[src/rtl/fir_accel_host_if.sv]
// Stream, coefficient-config and accelerator-side signals of the FIR accelerator host.
//  slave  : view taken by fir_accel_host (consumes samples/cfg, drives the accelerator)
//  master : view taken by the surrounding fabric / accelerator model
//  in_*   : sample stream, valid/ready
//  out_*  : result stream, valid/ready, show-ahead data
//  cfg_*  : coefficient write port, accepted on cfg_wr_en & cfg_ready
//  acc_*  : start/done transaction and coefficient write strobe to the accelerator
interface fir_accel_host_if #(
  parameter int TAPS  = 8,
  parameter int WIDTH = 32
);
  localparam int AW = (TAPS > 1) ? $clog2(TAPS) : 1;

  logic                    in_valid;
  logic                    in_ready;
  logic signed [WIDTH-1:0] in_data;
  logic                    out_valid;
  logic                    out_ready;
  logic signed [WIDTH-1:0] out_data;
  logic                    cfg_wr_en;
  logic [AW-1:0]           cfg_wr_addr;
  logic signed [WIDTH-1:0] cfg_wr_data;
  logic                    cfg_ready;
  logic                    acc_start;
  logic signed [WIDTH-1:0] acc_sample;
  logic                    acc_done;
  logic signed [WIDTH-1:0] acc_result;
  logic                    acc_coeff_wr_en;
  logic [AW-1:0]           acc_coeff_wr_addr;
  logic signed [WIDTH-1:0] acc_coeff_wr_data;

  modport slave (
    input  in_valid, in_data, out_ready, cfg_wr_en, cfg_wr_addr, cfg_wr_data,
           acc_done, acc_result,
    output in_ready, out_valid, out_data, cfg_ready, acc_start, acc_sample,
           acc_coeff_wr_en, acc_coeff_wr_addr, acc_coeff_wr_data
  );

  modport master (
    output in_valid, in_data, out_ready, cfg_wr_en, cfg_wr_addr, cfg_wr_data,
           acc_done, acc_result,
    input  in_ready, out_valid, out_data, cfg_ready, acc_start, acc_sample,
           acc_coeff_wr_en, acc_coeff_wr_addr, acc_coeff_wr_data
  );
endinterface

[src/rtl/fir_accel_host.sv]
// FIR accelerator host: runs one start/done transaction per accepted sample,
// forwards coefficient writes, buffers results in a show-ahead FIFO and aborts
// a transaction whose done does not arrive within TIMEOUT cycles.
//  clk, rst_n      : clock, asynchronous active-low reset
//  bus (slave)     : sample/result streams, cfg port, accelerator signals
//  busy            : high while waiting for acc_done
//  timeout_err     : sticky watchdog flag, cleared by clear_err
//  clear_err       : clears timeout_err (wins over a same-cycle set)
//  result_count    : results pushed since reset, wrapping
module fir_accel_host #(
  parameter int TAPS      = 8,
  parameter int WIDTH     = 32,
  parameter int OUT_DEPTH = 4,
  parameter int TIMEOUT   = 64
) (
  input  logic                  clk,
  input  logic                  rst_n,
  fir_accel_host_if.slave       bus,
  output logic                  busy,
  output logic                  timeout_err,
  input  logic                  clear_err,
  output logic [31:0]           result_count
);
  localparam int AW = (TAPS > 1) ? $clog2(TAPS) : 1;
  localparam int PW = (OUT_DEPTH > 1) ? $clog2(OUT_DEPTH) : 1;
  localparam int CW = PW + 1;
  localparam int TW = $clog2(TIMEOUT);

  typedef enum logic {IDLE, WAIT_DONE} state_t;
  state_t state, state_nxt;

  logic [TW-1:0]           timer;
  logic                    start_q;
  logic signed [WIDTH-1:0] sample_q;
  logic                    cwr_en_q;
  logic [AW-1:0]           cwr_addr_q;
  logic signed [WIDTH-1:0] cwr_data_q;

  logic signed [WIDTH-1:0] mem [OUT_DEPTH];
  logic [PW-1:0]           wr_ptr, rd_ptr;
  logic [CW-1:0]           count;

  logic cfg_acc, in_acc, done_ok, tmo, push, pop;

  // Config has priority over samples; a high acc_done (possibly a stale one
  // after an abort) also blocks new samples so it cannot be mistaken for the
  // next transaction's result.
  assign bus.cfg_ready = (state == IDLE);
  assign bus.in_ready  = (state == IDLE) && !bus.cfg_wr_en && !bus.acc_done &&
                         (count < CW'(OUT_DEPTH));
  assign cfg_acc = bus.cfg_wr_en && bus.cfg_ready;
  assign in_acc  = bus.in_valid && bus.in_ready;

  // acc_done is not trusted in the start cycle.
  assign done_ok = (state == WAIT_DONE) && !start_q && bus.acc_done;
  assign tmo     = (state == WAIT_DONE) && !bus.acc_done && (timer == TW'(TIMEOUT - 1));
  assign push    = done_ok;
  assign pop     = bus.out_valid && bus.out_ready;

  assign bus.out_valid         = (count != '0);
  assign bus.out_data          = mem[rd_ptr];
  assign bus.acc_start         = start_q;
  assign bus.acc_sample        = sample_q;
  assign bus.acc_coeff_wr_en   = cwr_en_q;
  assign bus.acc_coeff_wr_addr = cwr_addr_q;
  assign bus.acc_coeff_wr_data = cwr_data_q;
  assign busy                  = (state == WAIT_DONE);

  always_comb begin
    state_nxt = state;
    case (state)
      IDLE:      if (in_acc) state_nxt = WAIT_DONE;
      WAIT_DONE: if (done_ok || tmo) state_nxt = IDLE;
      default:   state_nxt = IDLE;
    endcase
  end

  always_ff @(posedge clk or negedge rst_n) begin
    if (!rst_n) begin
      state        <= IDLE;
      timer        <= '0;
      start_q      <= 1'b0;
      sample_q     <= '0;
      cwr_en_q     <= 1'b0;
      cwr_addr_q   <= '0;
      cwr_data_q   <= '0;
      timeout_err  <= 1'b0;
      result_count <= '0;
    end else begin
      state    <= state_nxt;
      start_q  <= in_acc;
      cwr_en_q <= cfg_acc;
      if (cfg_acc) begin
        cwr_addr_q <= bus.cfg_wr_addr;
        cwr_data_q <= bus.cfg_wr_data;
      end
      if (in_acc) begin
        sample_q <= bus.in_data;
        timer    <= '0;
      end else if (state == WAIT_DONE) begin
        timer <= timer + 1'b1;
      end
      if (push) result_count <= result_count + 32'd1;
      if (clear_err)  timeout_err <= 1'b0;
      else if (tmo)   timeout_err <= 1'b1;
    end
  end

  // Result FIFO. A push never meets a full FIFO because a sample is only
  // accepted while a slot is free and only one transaction is in flight.
  always_ff @(posedge clk or negedge rst_n) begin
    if (!rst_n) begin
      wr_ptr <= '0;
      rd_ptr <= '0;
      count  <= '0;
      for (int i = 0; i < OUT_DEPTH; i++) mem[i] <= '0;
    end else begin
      if (push) begin
        mem[wr_ptr] <= bus.acc_result;
        wr_ptr      <= wr_ptr + 1'b1;
      end
      if (pop) rd_ptr <= rd_ptr + 1'b1;
      case ({push, pop})
        2'b10:   count <= count + 1'b1;
        2'b01:   count <= count - 1'b1;
        default: ;
      endcase
    end
  end
endmodule

[src/flat_wrapper.sv]
// flat-port wrapper written by rule: the top's interface ports become plain ports
module fir_accel_host_flat 
#(
  parameter int TAPS      = 8,
  parameter int WIDTH     = 32,
  parameter int OUT_DEPTH = 4,
  parameter int TIMEOUT   = 64
)
  (clk, rst_n, busy, timeout_err, clear_err, result_count, bus_in_valid, bus_in_data, bus_out_ready, bus_cfg_wr_en, bus_cfg_wr_addr, bus_cfg_wr_data, bus_acc_done, bus_acc_result, bus_in_ready, bus_out_valid, bus_out_data, bus_cfg_ready, bus_acc_start, bus_acc_sample, bus_acc_coeff_wr_en, bus_acc_coeff_wr_addr, bus_acc_coeff_wr_data);
  fir_accel_host_if #(.TAPS(TAPS), .WIDTH(WIDTH)) bus_i ();
  input  logic clk;
  input  logic rst_n;
  output logic busy;
  output logic timeout_err;
  input  logic clear_err;
  output logic [31:0] result_count;
  input wire logic [$bits(bus_i.in_valid)-1:0] bus_in_valid;
  input wire logic [$bits(bus_i.in_data)-1:0] bus_in_data;
  input wire logic [$bits(bus_i.out_ready)-1:0] bus_out_ready;
  input wire logic [$bits(bus_i.cfg_wr_en)-1:0] bus_cfg_wr_en;
  input wire logic [$bits(bus_i.cfg_wr_addr)-1:0] bus_cfg_wr_addr;
  input wire logic [$bits(bus_i.cfg_wr_data)-1:0] bus_cfg_wr_data;
  input wire logic [$bits(bus_i.acc_done)-1:0] bus_acc_done;
  input wire logic [$bits(bus_i.acc_result)-1:0] bus_acc_result;
  output wire logic [$bits(bus_i.in_ready)-1:0] bus_in_ready;
  output wire logic [$bits(bus_i.out_valid)-1:0] bus_out_valid;
  output wire logic [$bits(bus_i.out_data)-1:0] bus_out_data;
  output wire logic [$bits(bus_i.cfg_ready)-1:0] bus_cfg_ready;
  output wire logic [$bits(bus_i.acc_start)-1:0] bus_acc_start;
  output wire logic [$bits(bus_i.acc_sample)-1:0] bus_acc_sample;
  output wire logic [$bits(bus_i.acc_coeff_wr_en)-1:0] bus_acc_coeff_wr_en;
  output wire logic [$bits(bus_i.acc_coeff_wr_addr)-1:0] bus_acc_coeff_wr_addr;
  output wire logic [$bits(bus_i.acc_coeff_wr_data)-1:0] bus_acc_coeff_wr_data;
  assign bus_i.in_valid = bus_in_valid;
  assign bus_i.in_data = bus_in_data;
  assign bus_i.out_ready = bus_out_ready;
  assign bus_i.cfg_wr_en = bus_cfg_wr_en;
  assign bus_i.cfg_wr_addr = bus_cfg_wr_addr;
  assign bus_i.cfg_wr_data = bus_cfg_wr_data;
  assign bus_i.acc_done = bus_acc_done;
  assign bus_i.acc_result = bus_acc_result;
  assign bus_in_ready = bus_i.in_ready;
  assign bus_out_valid = bus_i.out_valid;
  assign bus_out_data = bus_i.out_data;
  assign bus_cfg_ready = bus_i.cfg_ready;
  assign bus_acc_start = bus_i.acc_start;
  assign bus_acc_sample = bus_i.acc_sample;
  assign bus_acc_coeff_wr_en = bus_i.acc_coeff_wr_en;
  assign bus_acc_coeff_wr_addr = bus_i.acc_coeff_wr_addr;
  assign bus_acc_coeff_wr_data = bus_i.acc_coeff_wr_data;
  fir_accel_host #(.TAPS(TAPS), .WIDTH(WIDTH), .OUT_DEPTH(OUT_DEPTH), .TIMEOUT(TIMEOUT)) u_core (.clk(clk), .rst_n(rst_n), .bus(bus_i), .busy(busy), .timeout_err(timeout_err), .clear_err(clear_err), .result_count(result_count));
endmodule
[config.mk]
export PLATFORM = ihp-sg13g2
export DESIGN_NAME = fir_accel_host_flat
export DESIGN_NICKNAME = d
export VERILOG_FILES = /design/src/rtl/fir_accel_host_if.sv /design/src/rtl/fir_accel_host.sv /design/src/flat_wrapper.sv
export SDC_FILE = /design/constraint.sdc
export NUM_CORES = 1
export LEC_CHECK = 0
export BUFFER_PORTS_ARGS = -buffer_cell sg13g2_buf_4
export CORE_MARGIN = 20
export CORE_UTILIZATION = 40
export CTS_BUF_LIST = sg13g2_buf_4 sg13g2_buf_8 sg13g2_buf_16
export CTS_CLUSTER_SIZE = 4
export DETAILED_ROUTE_END_ITERATION = 16
export GPL_TIMING_DRIVEN = 0
export PLACE_DENSITY = 0.65
export SYNTH_ARGS = -nofsm -noshare
export SYNTH_HDL_FRONTEND = slang
export SYNTH_SLANG_ARGS = --single-unit
[constraint.sdc]
create_clock -name clk -period 1 [get_ports clk]
set_input_delay 0.15 -clock clk [delete_from_list [all_inputs] [get_ports clk]]
set_output_delay 0.15 -clock clk [all_outputs]
set_load 0.005 [all_outputs]
==> results.md, run 1 <==
* Run status: finished with violations
* Failing checks: max-fanout violations, negative setup slack
* Simple-gate share of the synthesized area at 5.97%
* Post-synthesis sequential area ratio at 62.2%
* Fmax achieved at 0.749 GHz
* CP arrival at 1.18 ns
* Tmin final at between 1 and 1.5 ns
* Syn Inst Count at 674
* WL/cell at 35.2 um
* Clock Sinks at between 200 and 250
* Max-fanout violation count at 1
* DRT antenna net count at 0
* Critical Path End Type: output port
* VDD IR-drop max at 0.0253 V
* GRT Total Usage at 8.56%
* I/O pins at 244
* Drt initial violations at ~280
* DR DRC count at 0
* Slew @ Worst Pin at roughly 0.26 ns
* Compound-Gate Fraction of Synth Area at 0.189%
* WL Metal2 at about 25,000 um
* Critical path class: reg -> out
* Largest net degree at the start of global routing at 17
* Metal4 WL at 449 um
* Chip Width at 259 um
* Finished Layout Cells at 1,264
* Setup Skew at about 0.0084 ns
* CP endpoint: bus_out_data[1]
* LEAKAGE at 1.39 uW
* Avg Vias per Cell at around 5.9
* Tapcell Cnt at 0
* Vias at 7,475
* Slew headroom at 89.5%
* Clock latency on the worst-skew pair at 0.38 ns
* DP HPWL at between 20,000 and 30,000 um
* First-pass GRT wire length at 65,000 um
* Post-synth top area share at 62.2%
* DRT Pass-1 Iters at 5
* Required time of the critical path at 0.85 ns
* Min-Delay Startpoint: bus_acc_done
* Initial antenna violation count at 0
* Fin nets at 1,357
* Final instance area at 0.0319 mm^2
* Core region area at between 0.04 and 0.05 mm^2
* Share of cells above drive strength 1 at 40.0%
* Final setup fails at 258
* N_diodes at 0
* H-tree level count at 4
* Synth top area cells: dfrbpq_1 62%, mux2_1 18%, mux4_1 6.3%, nor4_2 1.8%, xor2_1 1.7%
* Total Wirelength at 44,500 um
* Tcrit/Tclk final at 133%
* R2R cell count at 10
* CTS tree: built
* Reg2Reg Setup Slack at -0.27 ns
* Placed insts at 992
* Syn_area_per_cell at 28.5 um^2
* Critical Path Source: u_core.rd_ptr[0]$_DFFE_PN0P_
* Die height at 259 um
* Startpoint Class: flop
* WL Metal3 at 18,900 um
* Die Area at 0.0671 mm^2
* Mux cell area share after synthesis at 24.8%
* Largest area contributor in the netlist: dfrbpq_1
* Hold Crit Class: in -> reg
* Starting Density at 40.7%
* Port bufs at 243
* Overall power at 49,000 uW
* R2r startpoint: u_core.busy$_DFF_PN0_
* Clk slew on worst S/H paths at 0.02 ns
* Num CTS Buffers at between 70 and 80
* Post-Syn Nets at slightly below 800
* Max Buffers Root-to-Sink at 3
* Synth Register Bits at 244
* Standard-cell rows at 57
* Grt total ovfl at 0
* Netlist cell types at 28
* Synth Warn # at 1
* Final WS setup at -0.335 ns
* Max FO, Critical Path at 6
* Placed cell area at between 0.02 and 0.025 mm^2
* Post-Syn Area at between 0.015 and 0.02 mm^2
* Setup TNS at -49.94 ns
* Reg2reg end: u_core.mem[64]$_DFFE_PN0P_
* Power per cell area at ~1500 mW/mm^2
* Pins over their slew limit at 0
* Largest family of logic cells by synthesized area: multiplexers
* Maxcap violations at 0
* Vias in the first global route at ~8,500
* Gpl congestion at 0.562
* Area Overhead vs Synth at 66.2%
* RSZ-0062 raised after global routing: true
* Xor/xnor share of the synthesized area at 3.25%
* Root Buffer: buf_8
* Final Hold Vio Count at 0
routing by layer:
metal | up-vias | share of wire [%] | global-route usage (%)
Metal5 | - | 0.013 | 0
Metal3 | 55 | 43 | 13.3
Metal2 | 3553 | 56 | 21.6
Metal4 | 2 | 1.0 | 0.117
Metal1 | 3865 | - | -
layout by cell type, fill, tap and decap left out, drive strengths merged:
cell type,Yosys,layout
a21oi,1,1
and2,3,3
and3,5,5
and4,4,4
buf,45,522
dfrbpq,244,244
dlygate4sd3,0,101
inv,12,24
mux2,195,195
mux4,32,32
nand2,14,14
nand2b,1,1
nand3,14,14
nand3b,3,3
nand4,10,10
nor2,13,13
nor2b,2,2
nor3,9,9
nor4,19,19
o21ai,3,3
or2,1,1
or4,1,1
xnor2,20,20
xor2,23,23
logic make-up (layout without fill, tap and decap cells):
logic type             after synthesis  count (layout)
AND/OR/NAND/NOR                     99              99
XOR/XNOR                            43              43
flip-flops                         244             244
buffers and inverters               57             647
multiplexers                       227             227
AO/OA/AOI/OAI                        4               4
worst min path at each step:
stage / end / slack (ns) / cells after the start
CTS: u_core.timeout_err$_DFFE_PN0P_ / 0.0005 / 4
finish: u_core.timeout_err$_DFFE_PN0P_ / 0.03 / 4
floorplan: u_core.timeout_err$_DFFE_PN0P_ / 0.21 / 1
detailed placement: u_core.result_count[31]$_DFFE_PN0P_ / 0.27 / 1
global route: u_core.timeout_err$_DFFE_PN0P_ / 0.01 / 4
global placement: u_core.result_count[29]$_DFFE_PN0P_ / 0.28 / 1
state kept, by name (all words and copies together), names as in the netlist:
| signal | cells |
|---|---|
| u_core.result_count | 32 |
| u_core.bus.acc_coeff_wr_en | 1 |
| u_core.rd_ptr | 2 |
| u_core.busy | 1 |
| u_core.timeout_err | 1 |
| u_core.timer | 6 |
| u_core.bus.acc_coeff_wr_data | 32 |
| u_core.mem | 128 |
| u_core.bus.acc_start | 1 |
| u_core.count | 3 |
| u_core.wr_ptr | 2 |
| u_core.bus.acc_sample | 32 |
| u_core.bus.acc_coeff_wr_addr | 3 |
worst max-delay path, cell delays in order, from the launching register on:
cell and delay [ns]:
dfrbpq_2 0.25, buf_1 0.12, buf_8 0.08, mux4_1 0.25, buf_8 0.09
layout make-up:
type | instances | area (um^2)
clock buffer | 81 | 3650
buffer | 37 | 1000
fill | 1834 | 15200
clock inverter | 12 | 65.3
inverter | 12 | 87.1
timing repair buffer | 505 | 8470
multi-input combinational | 373 | 6670
sequential | 244 | 12000
synthesized netlist by cell type:
master    instances
nor4_2           16
xor2_1           23
and2_1            3
nor2_1           13
buf_8            12
dfrbpq_1        244
nor3_2            2
xnor2_1          20
inv_1            12
o21ai_1           3
nand4_1          10
nor2b_1           2
nand3b_1          3
a21oi_1           1
buf_1            11
mux4_1           32
and4_1            4
buf_4            11
nand2b_1          1
or4_1             1
buf_2            11
nor3_1            7
and3_1            5
nand3_1          14
nor4_1            3
or2_1             1
mux2_1          195
nand2_1          14
what timing repair did:
item / in CTS / in global routing
endpoints found under the setup margin: 307 / 296
setup buffers: 65 / 33
hold buffers: 101 / 0
endpoints found under the hold margin: 199 / 0
pin swaps: 44 / 17
resized for setup: 211 / 68
power breakdown:
part	internal, uW	switching, uW
clock network	11700	4140
logic	8960	3790
registers	18800	1610
through the flow:
step	setup slack [ns]	util, %	hold WS, ns
after detailed placement	-0.603	50.0	0.268
final	-0.335	67.7	0.0255
after global placement	-1.04	48.9	0.276
after CTS	-0.366	66.3	0.000533
after global routing	-0.411	67.7	0.0138
after floorplan	-0.0973	-	0.206
No activity file was read; power rests on OpenSTA's default activity.
==> run 2, diff against run 1 <==
--- a/config.mk
+++ b/config.mk
@@ -5,6 +5,7 @@
 export SDC_FILE = /design/constraint.sdc
 export NUM_CORES = 1
 export LEC_CHECK = 0
+export ABC_AREA = 1
 export BUFFER_PORTS_ARGS = -buffer_cell sg13g2_buf_4
 export CORE_MARGIN = 20
 export CORE_UTILIZATION = 40
==> constraint.sdc (replaced) <==
create_clock -name clk -period 1 [get_ports clk]
set_input_delay 0.15 -clock clk [delete_from_list [all_inputs] [get_ports clk]]
set_output_delay 0.15 -clock clk [all_outputs]
set_load 0.01 [all_outputs]
==> run 2 against run 1 <==
- count of clock-buffer cells in the layout unchanged
- largest power group unchanged
- via count increased by 38%
- routed wire length rose by 36%
- cell count increased by 27%
- design area is 5.4% higher
- the run still ends with max-fanout violations, negative setup slack unresolved
- synthesized cell count grew 47%
- sequential power about the same
- global-route usage up 1.8 points
- critical path depth is 7 higher
- sequential cell count unchanged
- clock skew decreased by 0.00053 ns
==> results.md, run 2 <==
* Die Area at 0.0659 mm^2 (was 0.0671 mm^2)
* Compound-Gate Fraction of Synth Area at 11.9% (was 0.189%)
* Die height at 257 um (was 259 um)
* Reg2reg end: u_core.result_count[30]$_DFFE_PN0P_ (was u_core.mem[64]$_DFFE_PN0P_)
* Failing checks: max-fanout violations, negative setup slack (unchanged)
* Hold path depth at 3 (was 4)
* Syn_area_per_cell at 19.0 um^2 (was 28.5 um^2)
* LEAKAGE at 1.23 uW (was 1.39 uW)
* Share of total power in sequential cells at 39.3% (was 41.7%)
* DRT Pass-1 Iters at 5 (unchanged)
* Final instance area at 0.0337 mm^2 (was 0.0319 mm^2)
* Reg with most FFs: u_core.mem (unchanged)
* Share of cells above drive strength 1 at 43.3% (was 40.0%)
* Fin Hold WS at 0.0192 ns (was 0.0255 ns)
* Gpl congestion at 0.602 (was 0.562)
* Sw frac at 25.0% (was 19.5%)
* Root Buffer: buf_8 (unchanged)
* FILL cells at 1,618 (was 1,834)
* Vias in the first global route at 9,952 (was 8,538)
* CTS tree: built (unchanged)
* Max-fanout violation count at 1 (unchanged)
* Core region area at 0.0458 mm^2 (was 0.0472 mm^2)
* Synth top area cells: dfrbpq_1 64%, nand2_1 8.4%, mux2_1 6.5%, o21ai_1 6.3%, a21oi_1 3.7% (was dfrbpq_1 62%, mux2_1 18%, mux4_1 6.3%, nor4_2 1.8%, xor2_1 1.7%)
* Mux cell area share after synthesis at 6.48% (was 24.8%)
* Critical path class: reg -> reg (was reg -> out)
* Post-Syn Nets at 1,096 (was 780)
* Slew @ Worst Pin at 0.311 ns (was 0.263 ns)
* Clock Sinks at 244 (unchanged)
* Fmax achieved at 0.644 GHz (was 0.749 GHz)
* Required time of the critical path at 1.27 ns (was 0.85 ns)
* Area Overhead vs Synth at 79.2% (was 66.2%)
* Slew headroom at 87.6% (was 89.5%)
* GRT Max-Usage Layer: Metal2 (unchanged)
* Standard-cell rows at 56 (was 57)
* Vias at 10,300 (was 7,475)
* I/O pins at 244 (unchanged)
* Post-Syn Area at 0.0188 mm^2 (was 0.0192 mm^2)
* Largest net degree at the start of global routing at 17 (unchanged)
* DR DRC count at 0 (unchanged)
* Final setup fails at 222 (was 258)
* Synth Register Bits at 244 (unchanged)
* CP arrival at 1.82 ns (was 1.18 ns)
* R2r startpoint: u_core.result_count[2]$_DFFE_PN0P_ (was u_core.busy$_DFF_PN0_)
* Syn Inst Count at 990 (was 674)
* Largest family of logic cells by synthesized area: compound AO/OA/AOI/OAI gates (was multiplexers)
* Port bufs at 243 (unchanged)
* Synth top cells by count: 244 x dfrbpq_1, 218 x nand2_1, 130 x o21ai_1 (was 244 x dfrbpq_1, 195 x mux2_1, 32 x mux4_1)
* Tapcell Cnt at 0 (unchanged)
* Metal2 usage at 27.1% (was 21.6%)
* Combinational Power Share at 30.5% (was 26.0%)
* Prevailing post-synth register cell: dfrbpq_1 (unchanged)
* Post-synthesis sequential area ratio at 63.7% (was 62.2%)
* Area occupied by multi-input gates at 0.00673 mm^2 (was 0.00667 mm^2)
* Tmin final at 1.55 ns (was 1.33 ns)
* Clk slew on worst S/H paths at 0.02 ns (about the same)
* WL/cell at 37.6 um (was 35.2 um)
* Avg Vias per Cell at 6.40 (was 5.91)
* Clk pwr share at 30.2% (was 32.3%)
* H-tree level count at 4 (unchanged)
* Metal4 Use GR at 0.205% (was 0.117%)
* Largest area contributor in the netlist: dfrbpq_1 (unchanged)
* DP HPWL at 34,800 um (was 29,700 um)
* Critical Path End Type: flop (was output port)
* Min-Delay Startpoint: bus_acc_result[1] (was bus_acc_done)
* Num CTS Buffers at 78 (unchanged)
* Overall power at 52,900 uW (was 49,000 uW)
* Hold Crit Class: in -> reg (unchanged)
* GRT Total Usage at 10.4% (was 8.56%)
* Clock latency on the worst-skew pair at 0.39 ns (was 0.38 ns)
* RSZ-0062 raised after global routing: true (unchanged)
* Pins over their slew limit at 0 (unchanged)
* First-pass GRT wire length at 78,000 um (was 65,000 um)
* Register area at 0.0120 mm^2 (about the same)
* Maxcap violations at 0 (unchanged)
* Pint at 39,600 uW (was 39,500 uW)
* Initial antenna violation count at 0 (unchanged)
* Max reg flops at 128 (unchanged)
* Starting Density at 41.0% (was 40.7%)
* Simple-gate share of the synthesized area at 11.7% (was 5.97%)
* VDD IR-drop max at 0.0159 V (was 0.0253 V)
* N_diodes at 0 (unchanged)
* DRT antenna net count at 0 (unchanged)
* Tcrit/Tclk final at 155% (was 133%)
* Chip Width at 257 um (was 259 um)
* Commonest non-fill, non-tap cell in the layout: buf_4 (unchanged)
* Max FO, Critical Path at 3 (was 6)
* Xor/xnor share of the synthesized area at 1.86% (was 3.25%)
* Post-synth top area share at 63.7% (was 62.2%)
* Reg2Reg Setup Slack at -0.55 ns (was -0.27 ns)
* NetSw at 13,200 uW (was 9540 uW)
* Most frequent cells in the layout: 251 x buf_4, 232 x dfrbpq_1, 154 x buf_16 (was 247 x buf_4, 228 x dfrbpq_1, 195 x mux2_1)
* GR Metal3 Demand/Resource at 15.5% (was 13.3%)
* Setup Skew at 0.00790 ns (was 0.00843 ns)
* Synth Warn # at 1 (unchanged)
* Power per cell area at 1570 mW/mm^2 (was 1540 mW/mm^2)
* Run status: finished with violations (unchanged)
* Fin nets at 1,710 (was 1,357)
* Final WS setup at -0.552 ns (was -0.335 ns)
* Post-Route Utilization at 73.4% (was 67.7%)
* Drt initial violations at 774 (was 277)
* Most frequent cell after synthesis: dfrbpq_1 (unchanged)
* Hold Crit Endpoint: u_core.mem[65]$_DFFE_PN0P_ (was u_core.timeout_err$_DFFE_PN0P_)
* Placed cell area at 0.0231 mm^2 (was 0.0236 mm^2)
* Grt total ovfl at 0 (unchanged)
* Startpoint Class: flop (unchanged)
* R2R cell count at 11 (was 10)
* Final Hold Vio Count at 0 (unchanged)
* Total Wirelength at 60,600 um (was 44,500 um)
* Netlist cell types at 23 (was 28)
* Max Buffers Root-to-Sink at 3 (unchanged)
## run 2: changes by cell type in the layout (fill, tap and decap cells not counted), sizes merged, moves of 7 or more
cell | before | now
o21ai | 3 | 130
buf | 522 | 582
mux2 | 195 | 67
xor2 | 23 | 11
a22oi | 0 | 33
nor4 | 19 | 3
nor2 | 13 | 31
xnor2 | 20 | 13
nand2 | 14 | 219
inv | 24 | 71
a21oi | 1 | 76
mux4 | 32 | 0
## run 2: per-stage QoR
stage	setup slack, ns	setup TNS, ns	instances
global placement	-1.02	-315.13	1233
CTS	-0.653	-59.65	1555
finish	-0.552	-62.46	1611
floorplan	-0.720	-30.37	990
global route	-0.724	-82.78	1611
detailed placement	-1.08	-149.35	1331
## run 2: worst max path at each step
stage | slack [ns] | startpoint | end | cells past startpoint
4_1_cts | -0.65 | u_core.busy$_DFF_PN0_ | u_core.result_count[30]$_DFFE_PN0P_ | 12
3_3_place_gp | -1.02 | rst_n | u_core.mem[112]$_DFFE_PN0P_ | 1
6_report | -0.55 | u_core.result_count[2]$_DFFE_PN0P_ | u_core.result_count[30]$_DFFE_PN0P_ | 11
2_1_floorplan | -0.72 | u_core.busy$_DFF_PN0_ | u_core.result_count[30]$_DFFE_PN0P_ | 12
3_5_place_dp | -1.08 | u_core.busy$_DFF_PN0_ | u_core.result_count[30]$_DFFE_PN0P_ | 12
5_1_grt | -0.72 | u_core.result_count[2]$_DFFE_PN0P_ | u_core.result_count[29]$_DFFE_PN0P_ | 12
## run 2: final cells by class
type	instances	share of cell area, %
sequential	244	35.6
buffer	52	4.73
inverter	65	1.20
clock inverter	6	0.0971
timing repair buffer	546	27.5
multi-input combinational	617	20.0
clock buffer	81	10.9
## run 2: power by group through the flow
stage	combinational, uW	sequential [uW]	clock (uW)
after floorplan	4380	20000	0
after global placement	9420	20100	0
after detailed placement	9930	20100	0
after CTS	13300	20300	15800
after global routing	17000	21000	16400
final	16100	20700	16000
## run 2: what timing repair did
action / in CTS / in global routing
setup buffers: 45 / 76
pin swaps: 44 / 55
hold buffers: 97 / 0
setup endpoints to repair: 280 / 290
gates resized for setup: 316 / 325
hold endpoints to repair: 163 / 0
## run 2: routing by layer
metal	vias up	part of all wire, %	wire (um)
Metal1	4772	-	-
Metal2	4978	54	32400
Metal3	549	39	23700
Metal4	8	7.4	4450
Metal5	-	0.033	20
## run 2: cell families (layout without fill, tap and decap cells)
family                 Yosys count  in the layout
AO/OA/AOI/OAI                  239            239
XOR/XNOR                        24             24
flip-flops                     244            244
AND/OR/NAND/NOR                287            287
buffers and inverters          129            750
multiplexers                    67             67
## run 2: worst max-delay path, stage by stage (launching register included)
cell and delay (ns):
dfrbpq_2 0.19, nor2b_2 0.12, nand3_1 0.14, nor3_2 0.11, nand4_1 0.11, buf_2 0.11, nor3_2 0.08, nand4_1 0.11
buf_2 0.12, nor3_2 0.10, nand3_1 0.13, xnor2_1 0.11
